$ cat config.mk
export PLATFORM = ihp-sg13g2
export DESIGN_NAME = adc_spi_responder_flat
export DESIGN_NICKNAME = d
export VERILOG_FILES = /design/src/rtl/adc_spi_if.sv /design/src/rtl/adc_spi_responder.sv /design/src/flat_wrapper.sv
export SDC_FILE = /design/constraint.sdc
export NUM_CORES = 1
export LEC_CHECK = 0
export ABC_AREA = 1
export CORE_ASPECT_RATIO = 0.7
export CORE_MARGIN = 18
export CORE_UTILIZATION = 55
export CTS_BUF_LIST = sg13g2_buf_2
export CTS_CLUSTER_DIAMETER = 200
export DETAILED_ROUTE_END_ITERATION = 8
export DONT_BUFFER_PORTS = 1
export HOLD_SLACK_MARGIN = 0.08
export PLACE_DENSITY = 0.72
export SETUP_SLACK_MARGIN = 0.05
export SLEW_MARGIN = 10
export SYNTH_ARGS = -nofsm -noshare
export SYNTH_HDL_FRONTEND = slang
export SYNTH_SLANG_ARGS = --single-unit
$ cat constraint.sdc
create_clock -name clk -period 2.3 [get_ports clk]
set_clock_uncertainty 0.05 [all_clocks]
set_input_delay 0.23 -clock clk [delete_from_list [all_inputs] [get_ports clk]]
set_output_delay 0.23 -clock clk [all_outputs]
set_load 0.02 [all_outputs]
$ cat src/rtl/adc_spi_if.sv
// Pin and parallel-side bundle between an ADC SPI initiator and the ADC responder.
// The slave modport is the responder's view; the master modport is the initiator/test side.
interface adc_spi_if #(
    parameter int unsigned DATA_W = 12,
    parameter int unsigned NUM_CH = 8
);
    logic                       adc_cs_n;
    logic                       adc_sclk;
    logic                       adc_saddr;
    logic                       adc_sdat;
    logic [NUM_CH*DATA_W-1:0]   ch_data;
    logic [2:0]                 cur_ch;
    logic                       busy;
    logic                       frame_done;
    logic                       frame_error;

    modport slave (
        input  adc_cs_n, adc_sclk, adc_saddr, ch_data,
        output adc_sdat, cur_ch, busy, frame_done, frame_error
    );

    modport master (
        output adc_cs_n, adc_sclk, adc_saddr, ch_data,
        input  adc_sdat, cur_ch, busy, frame_done, frame_error
    );
endinterface

$ cat src/rtl/adc_spi_responder.sv
// Emulates an 8-channel 12-bit serial ADC (ADC128S022 framing) on oversampled SPI pins.
// The address sent in one frame selects the channel returned in the following frame.
module adc_spi_responder #(
    parameter int unsigned DATA_W      = 12,
    parameter int unsigned NUM_CH      = 8,
    parameter int unsigned SYNC_STAGES = 2
) (
    input  logic      clk,
    input  logic      reset,
    adc_spi_if.slave  io_spi
);
    typedef enum logic [1:0] {StIdle, StActive, StDone} state_e;

    state_e                 r_state, w_state_d;
    logic [SYNC_STAGES-1:0] r_cs_sync, r_sclk_sync, r_saddr_sync, r_fill;
    logic                   r_cs_dly, r_sclk_dly, r_armed;
    logic [15:0]            r_shreg;
    logic [4:0]             r_rise_cnt;
    logic [2:0]             r_addr_tmp, r_cur_ch;
    logic                   r_frame_done, r_frame_error;

    logic w_cs, w_sclk, w_saddr, w_sync_valid;
    logic w_cs_fall, w_cs_rise, w_sclk_rise, w_sclk_fall;
    logic w_load, w_rise_inc, w_shift, w_done, w_err;
    logic [DATA_W-1:0] w_ch_sel;
    logic [11:0]       w_sample;

    assign w_cs         = r_cs_sync[SYNC_STAGES-1];
    assign w_sclk       = r_sclk_sync[SYNC_STAGES-1];
    assign w_saddr      = r_saddr_sync[SYNC_STAGES-1];
    // Last sync stage holds a real pin sample, not a reset-loaded 1.
    assign w_sync_valid = r_fill[SYNC_STAGES-1];
    assign w_cs_fall    = r_cs_dly & ~w_cs;
    assign w_cs_rise    = ~r_cs_dly & w_cs;
    assign w_sclk_rise  = ~r_sclk_dly & w_sclk;
    assign w_sclk_fall  = r_sclk_dly & ~w_sclk;

    always_comb begin
        w_ch_sel = '0;
        if (32'(r_cur_ch) < NUM_CH) begin
            w_ch_sel = io_spi.ch_data[32'(r_cur_ch)*DATA_W +: DATA_W];
        end
    end

    if (DATA_W >= 12) begin : g_trunc
        assign w_sample = w_ch_sel[11:0];
    end else begin : g_zext
        assign w_sample = {{(12-DATA_W){1'b0}}, w_ch_sel};
    end

    always_comb begin
        w_state_d  = r_state;
        w_load     = 1'b0;
        w_rise_inc = 1'b0;
        w_shift    = 1'b0;
        w_done     = 1'b0;
        w_err      = 1'b0;
        unique case (r_state)
            StIdle: begin
                if (w_cs_fall && r_armed) begin
                    w_load    = 1'b1;
                    w_state_d = StActive;
                end
            end
            StActive: begin
                // The 16th rise beats a coincident CS rise.
                if (w_sclk_rise && r_rise_cnt == 5'd15) begin
                    w_rise_inc = 1'b1;
                    w_done     = 1'b1;
                    w_state_d  = StDone;
                end else if (w_cs_rise) begin
                    w_err     = 1'b1;
                    w_state_d = StIdle;
                end else if (w_sclk_rise) begin
                    w_rise_inc = 1'b1;
                end else if (w_sclk_fall && r_rise_cnt != 5'd0) begin
                    w_shift = 1'b1;
                end
            end
            StDone: begin
                // Level test so a CS rise consumed on the done cycle still exits.
                if (w_cs) begin
                    w_state_d = StIdle;
                end
            end
            default: w_state_d = StIdle;
        endcase
    end

    always_ff @(posedge clk) begin
        if (reset) begin
            r_cs_sync     <= '1;
            r_sclk_sync   <= '1;
            r_saddr_sync  <= '1;
            r_fill        <= '0;
            r_cs_dly      <= 1'b1;
            r_sclk_dly    <= 1'b1;
            r_armed       <= 1'b0;
            r_state       <= StIdle;
            r_shreg       <= '0;
            r_rise_cnt    <= '0;
            r_addr_tmp    <= '0;
            r_cur_ch      <= '0;
            r_frame_done  <= 1'b0;
            r_frame_error <= 1'b0;
        end else begin
            r_cs_sync     <= {r_cs_sync[SYNC_STAGES-2:0], io_spi.adc_cs_n};
            r_sclk_sync   <= {r_sclk_sync[SYNC_STAGES-2:0], io_spi.adc_sclk};
            r_saddr_sync  <= {r_saddr_sync[SYNC_STAGES-2:0], io_spi.adc_saddr};
            r_fill        <= {r_fill[SYNC_STAGES-2:0], 1'b1};
            r_cs_dly      <= w_cs;
            r_sclk_dly    <= w_sclk;
            r_state       <= w_state_d;
            r_frame_done  <= w_done;
            r_frame_error <= w_err;
            if (w_sync_valid && w_cs) begin
                r_armed <= 1'b1;
            end
            if (w_load) begin
                r_shreg    <= {4'b0000, w_sample};
                r_rise_cnt <= '0;
            end else if (w_shift) begin
                r_shreg <= {r_shreg[14:0], 1'b0};
            end
            if (w_rise_inc) begin
                r_rise_cnt <= r_rise_cnt + 5'd1;
                if (r_rise_cnt >= 5'd2 && r_rise_cnt <= 5'd4) begin
                    r_addr_tmp <= {r_addr_tmp[1:0], w_saddr};
                end
            end
            if (w_done) begin
                r_cur_ch <= r_addr_tmp;
            end
        end
    end

    assign io_spi.adc_sdat    = (r_state != StIdle) ? r_shreg[15] : 1'b0;
    assign io_spi.cur_ch      = r_cur_ch;
    assign io_spi.busy        = (r_state != StIdle);
    assign io_spi.frame_done  = r_frame_done;
    assign io_spi.frame_error = r_frame_error;
endmodule

$ cat src/flat_wrapper.sv
// flat-port wrapper written by rule: the top's interface ports become plain ports
module adc_spi_responder_flat 
#(
    parameter int unsigned DATA_W      = 12,
    parameter int unsigned NUM_CH      = 8,
    parameter int unsigned SYNC_STAGES = 2
)
  (clk, reset, io_spi_adc_cs_n, io_spi_adc_sclk, io_spi_adc_saddr, io_spi_ch_data, io_spi_adc_sdat, io_spi_cur_ch, io_spi_busy, io_spi_frame_done, io_spi_frame_error);
  adc_spi_if #(.DATA_W(DATA_W), .NUM_CH(NUM_CH)) io_spi_i ();
  input  logic clk;
  input  logic reset;
  input wire logic [$bits(io_spi_i.adc_cs_n)-1:0] io_spi_adc_cs_n;
  input wire logic [$bits(io_spi_i.adc_sclk)-1:0] io_spi_adc_sclk;
  input wire logic [$bits(io_spi_i.adc_saddr)-1:0] io_spi_adc_saddr;
  input wire logic [$bits(io_spi_i.ch_data)-1:0] io_spi_ch_data;
  output wire logic [$bits(io_spi_i.adc_sdat)-1:0] io_spi_adc_sdat;
  output wire logic [$bits(io_spi_i.cur_ch)-1:0] io_spi_cur_ch;
  output wire logic [$bits(io_spi_i.busy)-1:0] io_spi_busy;
  output wire logic [$bits(io_spi_i.frame_done)-1:0] io_spi_frame_done;
  output wire logic [$bits(io_spi_i.frame_error)-1:0] io_spi_frame_error;
  assign io_spi_i.adc_cs_n = io_spi_adc_cs_n;
  assign io_spi_i.adc_sclk = io_spi_adc_sclk;
  assign io_spi_i.adc_saddr = io_spi_adc_saddr;
  assign io_spi_i.ch_data = io_spi_ch_data;
  assign io_spi_adc_sdat = io_spi_i.adc_sdat;
  assign io_spi_cur_ch = io_spi_i.cur_ch;
  assign io_spi_busy = io_spi_i.busy;
  assign io_spi_frame_done = io_spi_i.frame_done;
  assign io_spi_frame_error = io_spi_i.frame_error;
  adc_spi_responder #(.DATA_W(DATA_W), .NUM_CH(NUM_CH), .SYNC_STAGES(SYNC_STAGES)) u_core (.clk(clk), .reset(reset), .io_spi(io_spi_i));
endmodule
* Word-level counts from Yosys, hierarchy flattened
Cells that the tools add are included.
** Cells by class
- Add/subtract/negate cells :: 1
- Multipliers :: 1
- Div/mod/pow operators :: 0
- Magnitude comparators :: 2
- Equal/unequal tests :: 6
- Shifts and indexed selects :: 1
- Muxes and demuxes :: 25
- Bitwise operators :: 9
- Reduce and logical (&&, ||, !) cells :: 14
** Operator list (count)
- $shiftx A96 B8 Y12 :: 1
- $mux W12 :: 2
- $mux W1 :: 16
- $mux W5 :: 2
- $mux W2 :: 4
- $pmux W2 S3 :: 1
- $reduce_bool A2 Y1 :: 3
- $add A5 B1 Y5 const B :: 1
- $eq A5 B4 Y1 const B :: 1
- $ge A5 B2 Y1 const B :: 1
- $le A5 B3 Y1 const B :: 1
- $logic_and A1 B1 Y1 :: 5
- $mul A3 B2 Y5 const B :: 1
- $not A1 Y1 :: 5
- $reduce_bool A5 Y1 :: 1
- $and A1 B1 Y1 :: 4
- $ne A2 B1 Y1 const B :: 2
- $ne A3 B1 Y1 const B :: 1
- $reduce_and A3 Y1 :: 1
- $reduce_or A3 Y1 :: 1
- $eq A2 B1 Y1 const B :: 1
- $eq A2 B2 Y1 const B :: 1
- $logic_not A2 Y1 :: 1
- $reduce_and A2 Y1 :: 1
- $reduce_or A2 Y1 :: 1
** Word-level totals
- Bits in registers :: 42
- Latch bits :: 0
- Bits in writable memories :: 0
- ROM bits :: 0
- Word-level logic and storage cells :: 75
- Memories kept :: 0

* Logic depth before layout (Yosys ltp)
Gate-level depths: netlist of run 1.
- Word-level depth :: 10
- Depth in mapped cells :: 8

* Worst setup path after synthesis of run 1
No wires, ideal clock.
- Path kind :: reg-to-reg
- Start :: register u_core.r_rise_cnt[2]
- End :: register u_core.r_addr_tmp[2]
- Library setup time :: 120 ps
- Data arrival time :: 894 ps
- Required time :: 2130 ps
- Setup slack :: 1236 ps
- Stages on the path, launching flop included :: 8
- Buffers on the path :: 0
- Clock period less this slack :: 1064 ps
- Cells stage by stage :: dfrbpq_1 -> inv_2 -> nor3_2 -> nand4_1 -> nand2_2 -> nand2_2 -> nand2b_1 -> nor2b_2
** On the way
- Longest elaborated chain between the ends :: 5
- Elaborated cells on any way between the ends :: 8
** Ends and longest elaborated chain
- start, declared :: RTL line adc_spi_responder.sv:18 : logic [4:0] r_rise_cnt;
- start signal, assigned :: RTL line adc_spi_responder.sv:126 : r_rise_cnt <= r_rise_cnt + 5'd1;
- $eq A5 B4 Y1 :: RTL line adc_spi_responder.sv:67 : if (w_sclk_rise && r_rise_cnt == 5'd15) begin
- $logic_and A1 B1 Y1 :: RTL line adc_spi_responder.sv:67
- $mux W1 :: RTL line adc_spi_responder.sv:67
- $mux W1 :: RTL line adc_spi_responder.sv:58 : unique case (r_state)
- $reduce_and A2 Y1 (no source line) *
- end signal, assigned :: RTL line adc_spi_responder.sv:128 : r_addr_tmp <= {r_addr_tmp[1:0], w_saddr};
- end, declared :: RTL line adc_spi_responder.sv:19 : logic [2:0] r_addr_tmp, r_cur_ch;
Mark *: on every way between the ends. The rest lies on a longest branch, timed or not.
A chain may end at the register's enable or synchronous reset.

* Worst setup path in the final report of run 1
- Start :: register u_core.r_rise_cnt[1]
- End :: register u_core.r_addr_tmp[2]
Same word-level chain as after synthesis.

==> flow_summary.ini, run 1 <==
[status]
status = completed

[timing]
setup_slack_ns = 0.8551
post-route-min-period_ns = 1.445
fmax_ghz = 0.6921
grt_setup_unrepaired = no
finalMaxSlewViolations = 0
hold_viol_final = 0
drv_fanout = 0
finalSetupTns_ns = 0
slew-limit-headroom_pct = 87.48
fin_crit_sh_pct = 62.82
worst_slew_pin_slew_ns = 0.3140
setup_viol = 0

[floorplan]
fp.coreArea_um2 = 9106
io_pins = 108
die_h_um = 116.5
taps = 0
dieArea_um2 = 17600
die_w_um = 151.1
num_rows = 21
start_util_pct = 55.97

[layout]
final_cell_area_um2 = 5641
area_growth_pct = 10.68
antenna-diode-count = 0
multi_input_area_um2 = 2553
final_layout_size_suffix_gt1_share_pct = 4.025
fillers = 536
instances_no_fill = 472
utilization_pct = 61.94
fin_nets = 569
regArea_um2 = 2058

[routing]
wl_per_cell_um = 23.79
drtAntennaViolNets = 0
wl_um = 11230
viasPerCell = 5.744
drc = 0
firstDrtPassIters = 4
first_iter_violations = 138
vias = 2711

[global_route]
grt_start_max_net_pins = 11
grt_pass1_vias = 2804
track_usage_pct = 8.782
antenna_found_initial = 0
overflow = 0
grt_pass1_wl_um = 17650

[clock_network]
clk_path_buf_depth = 2
cts_tree = done
htree_levels = 3
cts_sinks = 42
cts-buffers-inserted = 9
clk_pin_slew_ns = 0.07
ctsRootBufferMaster = buf_2
clock_latency_ns = 0.26

[power]
p_comb_share_pct = 5.4
p_sw_share_pct = 15.76
switchingPower_mw = 0.2051
ir_drop_v = 0.002055
p_leak_nw = 230.3
intPower_mw = 1.096
p_per_area_nw_per_um2 = 230.7
power.share.clock_pct = 19.2
seqPwrFrac_pct = 75.4

[placed_design]
port_buffers = 0
dp_hpwl_um = 9190
globalplace.congestion = 0.5913
dp_worst_setup_slack_ns = 0.9122
placed_area_um2 = 5454
post-place-cells = 452

[yosys]
synth_top_area_share_pct = 40.37
synth.area.top_cells = dfrbpq_1 (40%), nand3_1 (12%), nand2b_1 (10%)
ys_ff_latch = 42
yosysWarningCount = 1
synth.avg_cell_area_um2 = 12.74
ys_seq_area_share_pct = 40.37
yosys.area.top_type = dfrbpq_1
synth-simple-area-share_pct = 30.22
synth_xor_xnor_area_share_pct = 0.2848
synth_compound_area_share_pct = 19.58
netlist_instances = 400
synth_mux_area_share_pct = 0
synth_comb_area_leader = simple AND/OR/NAND/NOR gates
yosysUniqueCellTypes = 22
netlist_area_um2 = 5097

[min_path]
hold_class = in -> reg

[worst_setup_path]
end_kind = flip-flop
required_ns = 2.39
critical_path_class = reg -> reg
critPathLaunchType = flip-flop
arrival_ns = 1.53
path_max_fanout = 6

[run]
maxCapViolations = 0
==> layout make-up <==
cell class                      instances  share of cell area (%)
Clock inverter                          6                  0.5790
Timing Repair Buffer                   43                   6.176
Multi-Input combinational cell        283                   45.26
Inverter                               47                   4.664
Tie cell                               42                   5.404
Sequential cell                        42                   36.47
Clock buffer                            9                   1.447
==> final timing paths <==
path	start	endpoint	slack [ns]	cells past startpoint
worst min-delay path	reset	u_core.r_fill[0]$_DFF_P_	0.14	2
worst min register to register	u_core.r_cs_sync[0]$_SDFF_PP1_	u_core.r_cs_sync[1]$_SDFF_PP1_	0.21	1
worst max-delay path	u_core.r_rise_cnt[1]$_SDFFE_PP0P_	u_core.r_addr_tmp[2]$_SDFFE_PP0P_	0.86	8
worst max register to register	u_core.r_rise_cnt[1]$_SDFFE_PP0P_	u_core.r_addr_tmp[2]$_SDFFE_PP0P_	0.86	8
==> power by group through the flow <==
stage	sequential (mW)	combinational (mW)	clock, mW
final	0.982	0.0699	0.250
after global routing	0.979	0.0806	0.289
after CTS	0.981	0.0690	0.258
after detailed placement	1.00	0.0631	0
after global placement	1.00	0.0622	0
after floorplan	1.00	0.0537	0
==> sequential cells by signal, indices dropped and copies added (netlist names), 2 cells and up <==
name	count
u_core.r_state	2
u_core.r_rise_cnt	5
u_core.r_shreg	16
u_core.r_addr_tmp	3
u_core.r_sclk_sync	2
u_core.io_spi.cur_ch	3
u_core.r_fill	2
u_core.r_saddr_sync	2
u_core.r_cs_sync	2
==> metal layers <==
layer	vias to the layer above	routed length (um)	track usage, %
Metal4	0	287	0.1526
Metal5	-	0	0
Metal2	1200	5751	20.65
Metal1	1461	-	-
Metal3	50	5189	14.87
==> cells in the mapped netlist (all sizes together) <==
cell and number:
nand3 67, nand2b 56, a21oi 55, o21ai 55
inv 47, dfrbpq 42, buf 27, nand2 20
nor2 13, nor2b 7, nand4 6, nor3 2
nand3b 1, tiehi 1, xnor2 1
==> cells by family after synthesis <==
group | after synthesis
AO/OA/AOI/OAI | 110
buffers and inverters | 74
flip-flops | 42
XOR/XNOR | 1
other | 1
AND/OR/NAND/NOR | 172
==> stage by stage <==
stage	total power, mW	hold WS, ns
after floorplan	1.053	0.1964
after global placement	1.063	0.1943
after detailed placement	1.064	0.2045
after CTS	1.308	0.1506
after global routing	1.349	0.1415
final	1.302	0.1431
==> what timing repair did <==
item,in CTS,in global routing
setup buffers,0,0
hold buffers,4,0
endpoints found under the hold margin,15,0
resized for setup,0,0
==> worst max-delay path, cell delays in order, from the launching register on <==
cell	delay (ns)
dfrbpq_1	0.24
nand2_2	0.09
nor3_2	0.14
nand4_1	0.32
nand2_2	0.12
buf_1	0.14
nand2_2	0.07
nand2b_1	0.05
nor2b_2	0.09
==> cell usage in the layout (no fill, tap or decap), drive strengths merged, types with 4 or more instances in the layout <==
master and instances:
nand3 67, buf 48, dfrbpq 42, a21oi 55, nand2 20, dlygate4sd3 4
tiehi 42, inv 53, nor2 13, o21ai 55, nand2b 56, nand4 6
nor2b 7
Note: power is estimated with default switching activity, not from simulation.
==> run 2: changes to the inputs <==
--- a/config.mk
+++ b/config.mk
@@ -5,7 +5,7 @@
 export SDC_FILE = /design/constraint.sdc
 export NUM_CORES = 1
 export LEC_CHECK = 0
-export ABC_AREA = 1
+export ABC_AREA = 0
 export CORE_ASPECT_RATIO = 0.7
 export CORE_MARGIN = 18
 export CORE_UTILIZATION = 55
@@ -14,7 +14,7 @@
 export DETAILED_ROUTE_END_ITERATION = 8
 export DONT_BUFFER_PORTS = 1
 export HOLD_SLACK_MARGIN = 0.08
-export PLACE_DENSITY = 0.72
+export PLACE_DENSITY = 0.76
 export SETUP_SLACK_MARGIN = 0.05
 export SLEW_MARGIN = 10
 export SYNTH_ARGS = -nofsm -noshare
==> constraint.sdc (replaced) <==
create_clock -name clk -period 1.3 [get_ports clk]
set_clock_uncertainty 0.05 [all_clocks]
set_input_delay 0.13 -clock clk [delete_from_list [all_inputs] [get_ports clk]]
set_output_delay 0.13 -clock clk [all_outputs]
set_load 0.02 [all_outputs]
==> run 2 against run 1 <==
The flow now finishes with violations (hold timing); die area is 6.0% lower; non-clock buffer count is 8 higher; cell count decreased by 31%; clock-buffer cell count unchanged; register-to-register slack lost 0.80 ns; fmax grew 16%; largest power group unchanged.
==> flow_summary.ini, run 2 <==
[status]
status = finished with violations
violations = hold timing

[yosys]
yosys-top-cells-count = dfrbpq_1 (42), a21oi_1 (26), mux4_1 (24), nand2_1 (18), nor2_1 (18)
ys_seq_area_share_pct = 43.95
synth.most_common_cell = dfrbpq_1
synth.area.top_cells = dfrbpq_1 (44%), mux4_1 (20%), mux2_1 (6.2%)
netlist_instances = 235
netlist_area_um2 = 4681
yosysWarningCount = 1
synth_top_flop_cell = dfrbpq_1
synth_top_area_share_pct = 43.95
ys_ff_latch = 42
yosysUniqueCellTypes = 30
yosys.area.top_type = dfrbpq_1
synth.avg_cell_area_um2 = 19.92

[floorplan]
dieArea_um2 = 16560
die_h_um = 113.2
fp.coreArea_um2 = 8310
start_util_pct = 56.33
taps = 0
io_pins = 108
die_w_um = 146.3
num_rows = 20

[worst_setup_path]
max_stage_delay_ns = 0.24
arrival_ns = 1.33
crit_path_cell_trace = nand2b_1, or4_1, a221oi_1, buf_2, nand2b_1, a21oi_2
end_kind = flip-flop
critPathLaunchType = flip-flop
required_ns = 1.38
path_max_fanout = 6
slowest_stage = dfrbpq_1
path_common_cell = nand2b_1
critical_path_class = reg -> reg

[timing]
fin_crit_sh_pct = 95.80
setup_viol = 0
finalMaxSlewViolations = 0
fmax_ghz = 0.8029
post-route-min-period_ns = 1.245
drv_fanout = 0
worst_slew_pin_slew_ns = 0.2595
setup_slack_ns = 0.05457
holdWs_ns = -0.1275
hold_viol_final = 15
grt_setup_unrepaired = yes
slew-limit-headroom_pct = 89.65

[layout]
largest_reg_flops = 16
area_growth_pct = 19.53
final_cell_mix = tiehi (42), dfrbpq_1 (35), a21oi_1 (24), mux4_1 (24), buf_1 (24)
antenna-diode-count = 0
reg_top3 = u_core.r_shreg x16, u_core.r_rise_cnt x5
final_common_cell = tiehi
final_layout_size_suffix_gt1_share_pct = 11.35
top_register = u_core.r_shreg
fin_nets = 423

[global_route]
overflow = 0
antenna_found_initial = 0
grt_pass1_wl_um = 13820
grt_start_max_net_pins = 27
track_usage_pct = 7.649
grt_pass1_vias = 2084

[routing]
firstDrtPassIters = 4
vias = 1938
viasPerCell = 5.945
wl_per_cell_um = 28.06
wl_um = 9149
first_iter_violations = 101
dr_wl_metal3_um = 4438
drc = 0
drtAntennaViolNets = 0
wl_metal2_um = 4630
dr_wl_metal4_um = 80

[power]
p_sw_share_pct = 14.28
p_comb_share_pct = 5.0
intPower_mw = 1.950
total_power_mw = 2.275
seqPwrFrac_pct = 76.3
power.share.clock_pct = 18.7
switchingPower_mw = 0.3248
p_leak_nw = 203.8
ir_drop_v = 0.003591
p_per_area_nw_per_um2 = 406.5

[clock_network]
cts_tree = done
clk_pin_slew_ns = 0.07
cts_sinks = 42
htree_levels = 3
cts_hold_buffers = 13
clock_latency_ns = 0.25
ctsRootBufferMaster = buf_2
clk_path_buf_depth = 2
cts-buffers-inserted = 9

[min_path]
hold_class = in -> reg

[placed_design]
globalplace.congestion = 0.6680
port_buffers = 0
dp_worst_setup_slack_ns = -0.04176
dp_hpwl_um = 7358

[run]
maxCapViolations = 0
==> run 2: critical path, delay by kind of cell, from the launching register on <==
family                 cells  cell delay, ns
AND/OR/NAND/NOR            3            0.42
AO/OA/AOI/OAI              2            0.26
flip-flops                 1            0.24
buffers and inverters      1            0.15
==> run 2: cells by family (layout without fill, tap and decap cells) <==
kind of cell	count (synthesis)	in the layout	synth area share, %
muxes	40	40	25.74
xor gates and xnor gates	1	1	0.3101
other	1	42	0.1550
AOI/OAI and AO/OA	41	41	8.915
DFF	42	42	43.95
and+or+nand+nor	90	90	17.36
buffers and inverters	20	70	3.566
==> run 2: final cells by class <==
cell class,count,area (um^2)
Multi-Input combinational cell,172,2473
Tie cell,42,304.8
Sequential cell,42,2070
Fill cell,381,2714
Clock inverter,6,32.66
Timing Repair Buffer,51,611.5
Clock buffer,9,81.65
Inverter,4,21.77
==> run 2: what timing repair did <==
action                                  in CTS  in global routing
endpoints found under the setup margin      15                 24
pin swaps                                    3                  4
cloned                                       0                  0
setup buffers                                6                  5
resized for setup                            5                  8
endpoints found under the hold margin       30                 18
==> run 2: per-layer routing <==
layer | vias to the layer above | global-route usage [%] | part of all wire [%]
Metal2 | 864 | 17.71 | 51
Metal5 | - | 0 | 0
Metal4 | 0 | 0 | 0.87
Metal1 | 1051 | - | -
Metal3 | 23 | 13.45 | 49
==> run 2: stage by stage <==
step           cell area, um^2  setup TNS [ns]  cells  utilization, %
6_report                  5596               0    326           67.34
5_1_grt                   5596         -0.1170    326           67.34
4_1_cts                   5516               0    321           66.38
3_5_place_dp              5118         -0.1949    287           61.59
3_3_place_gp              5118        -0.05771    287           61.59
2_1_floorplan             5008         -0.1417    276               -
==> run 2: final timing paths <==
check        slack (ns)                         startpoint                                   end  cells after the start
max                0.05   u_core.r_sclk_sync[1]$_SDFF_PP1_     u_core.r_addr_tmp[1]$_SDFFE_PP0P_                      6
min               -0.13                              reset  u_core.io_spi.cur_ch[1]$_SDFFE_PP0P_                      1
max reg2reg        0.05   u_core.r_sclk_sync[1]$_SDFF_PP1_     u_core.r_addr_tmp[1]$_SDFFE_PP0P_                      6
min reg2reg        0.23  u_core.r_saddr_sync[1]$_SDFF_PP1_     u_core.r_addr_tmp[0]$_SDFFE_PP0P_                      2
==> run 2: power by group through the flow <==
stage	sequential (mW)	combinational, mW	clock [mW]
3_3_place_gp	1.77	0.0875	0
4_1_cts	1.73	0.110	0.441
3_5_place_dp	1.77	0.0888	0
6_report	1.74	0.114	0.425
2_1_floorplan	1.76	0.0823	0
5_1_grt	1.73	0.124	0.496
==> run 3: changes to the inputs <==
==> constraint.sdc (replaced) <==
create_clock -name clk -period 1.3 [get_ports clk]
set_clock_uncertainty 0.05 [all_clocks]
set_input_delay 0.065 -clock clk [delete_from_list [all_inputs] [get_ports clk]]
set_output_delay 0.065 -clock clk [all_outputs]
set_load 0.02 [all_outputs]
==> run 3 against run 2 <==
The flow still finishes with violations (hold timing); global-route usage is the same; utilization is the same; worst hold slack lost 0.065 ns; cell count unchanged; combinational power about the same; fmax stayed put; routed wire length is the same; first-iteration DRC count stayed put; sequential cell count is the same; via count stayed put; clock-buffer cell count unchanged; clock power hardly changed; critical path type unchanged.
==> flow_summary.ini, run 3 (synthesis results as in run 2) <==
[layout]
fillers = 381
instances_no_fill = 326
reg_top3 = u_core.r_shreg x16, u_core.r_rise_cnt x5
final_layout_size_suffix_gt1_share_pct = 11.35
antenna-diode-count = 0
utilization_pct = 67.34
largest_reg_flops = 16
top_register = u_core.r_shreg
final_cell_mix = tiehi (42), dfrbpq_1 (35), a21oi_1 (24), mux4_1 (24), buf_1 (24)
final_common_cell = tiehi
fin_nets = 423
area_growth_pct = 19.53

[floorplan]
die_w_um = 146.3
dieArea_um2 = 16560
start_util_pct = 56.33
num_rows = 20
fp.coreArea_um2 = 8310
die_h_um = 113.2
io_pins = 108
taps = 0

[timing]
fmax_ghz = 0.8029
setup_viol = 0
holdWs_ns = -0.1925
worst_slew_pin_slew_ns = 0.2595
hold_viol_final = 18
post-route-min-period_ns = 1.245
finalMaxSlewViolations = 0
slew-limit-headroom_pct = 89.65
drv_fanout = 0
grt_setup_unrepaired = yes
finalSetupTns_ns = 0
fin_crit_sh_pct = 95.80

[routing]
wl_per_cell_um = 28.06
dr_wl_metal4_um = 80
viasPerCell = 5.945
drc = 0
firstDrtPassIters = 4
wl_um = 9149
wl_metal2_um = 4630
drtAntennaViolNets = 0
vias = 1938
dr_wl_metal3_um = 4438
first_iter_violations = 101

[worst_setup_path]
arrival_ns = 1.33
rrSetupSlack_ns = 0.05
path_max_fanout = 6
cp-startpoint = u_core.r_sclk_sync[1]$_SDFF_PP1_
reg2reg_from = u_core.r_sclk_sync[1]$_SDFF_PP1_
end_kind = flip-flop
critPathLaunchType = flip-flop
critical_path_class = reg -> reg
required_ns = 1.38

[global_route]
track_usage_pct = 7.649
overflow = 0
grt_pass1_vias = 2084
grt_pass1_wl_um = 13820
antenna_found_initial = 0
grt_start_max_net_pins = 27

[min_path]
hold_class = in -> reg
min-delay-start = reset

[placed_design]
post-place-cells = 287
dp_hpwl_um = 7358
globalplace.congestion = 0.6680
port_buffers = 0

[status]
status = finished with violations
violations = hold timing

[clock_network]
cts_sinks = 42
ctsRootBufferMaster = buf_2
cts-buffers-inserted = 9
cts_hold_buffers = 13
clk_pin_slew_ns = 0.07
cts_tree = done
clock_latency_ns = 0.25
clk_path_buf_depth = 2
htree_levels = 3

[run]
maxCapViolations = 0

[power]
p_per_area_nw_per_um2 = 406.5
total_power_mw = 2.275
ir_drop_v = 0.003591
p_leak_nw = 203.8
run 3: final timing paths:
kind | to | depth (start not counted)
hold reg to reg | u_core.r_addr_tmp[0]$_SDFFE_PP0P_ | 2
setup / recovery | u_core.r_addr_tmp[1]$_SDFFE_PP0P_ | 6
hold / removal | u_core.io_spi.cur_ch[1]$_SDFFE_PP0P_ | 1
setup reg to reg | u_core.r_addr_tmp[1]$_SDFFE_PP0P_ | 6
run 3: critical path: stages (launching register included):
cell	delay (ns)
dfrbpq_1	0.24
nand2b_1	0.11
or4_1	0.22
a221oi_1	0.20
buf_2	0.15
nand2b_1	0.09
a21oi_2	0.06
run 3: per-stage QoR:
stage | cell area (um^2) | setup slack [ns]
after floorplan | 5008 | -0.02834
after global placement | 5118 | -0.02583
after detailed placement | 5118 | -0.04176
after CTS | 5516 | 0.04416
after global routing | 5596 | -0.03217
final | 5596 | 0.05457
run 3: repair_timing:
action / CTS / global route
pin swaps: 3 / 4
gates resized for setup: 5 / 8
endpoints found under the hold margin: 30 / 19
setup buffers: 6 / 5
setup endpoints to repair: 15 / 24
run 3: final cells by class:
| class | count | area, um^2 | share of cell area (%) |
|---|---|---|---|
| Multi-Input combinational cell | 172 | 2473 | 44.20 |
| Sequential cell | 42 | 2070 | 37.00 |
| Timing Repair Buffer | 51 | 611.5 | 10.93 |
| Tie cell | 42 | 304.8 | 5.447 |
| Clock buffer | 9 | 81.65 | 1.459 |
| Clock inverter | 6 | 32.66 | 0.5837 |
| Inverter | 4 | 21.77 | 0.3891 |
run 3: layer usage:
layer	part of all wire, %	vias up	global-route usage, %
Metal1	-	1051	-
Metal2	51	864	17.71
Metal3	49	23	13.45
Metal4	0.87	0	0
Metal5	0	-	0
run 3: report_power, final:
part / switching, mW / internal [mW]
sequential: 0.00624 / 1.73
combinational: 0.0444 / 0.0692
clock: 0.274 / 0.151
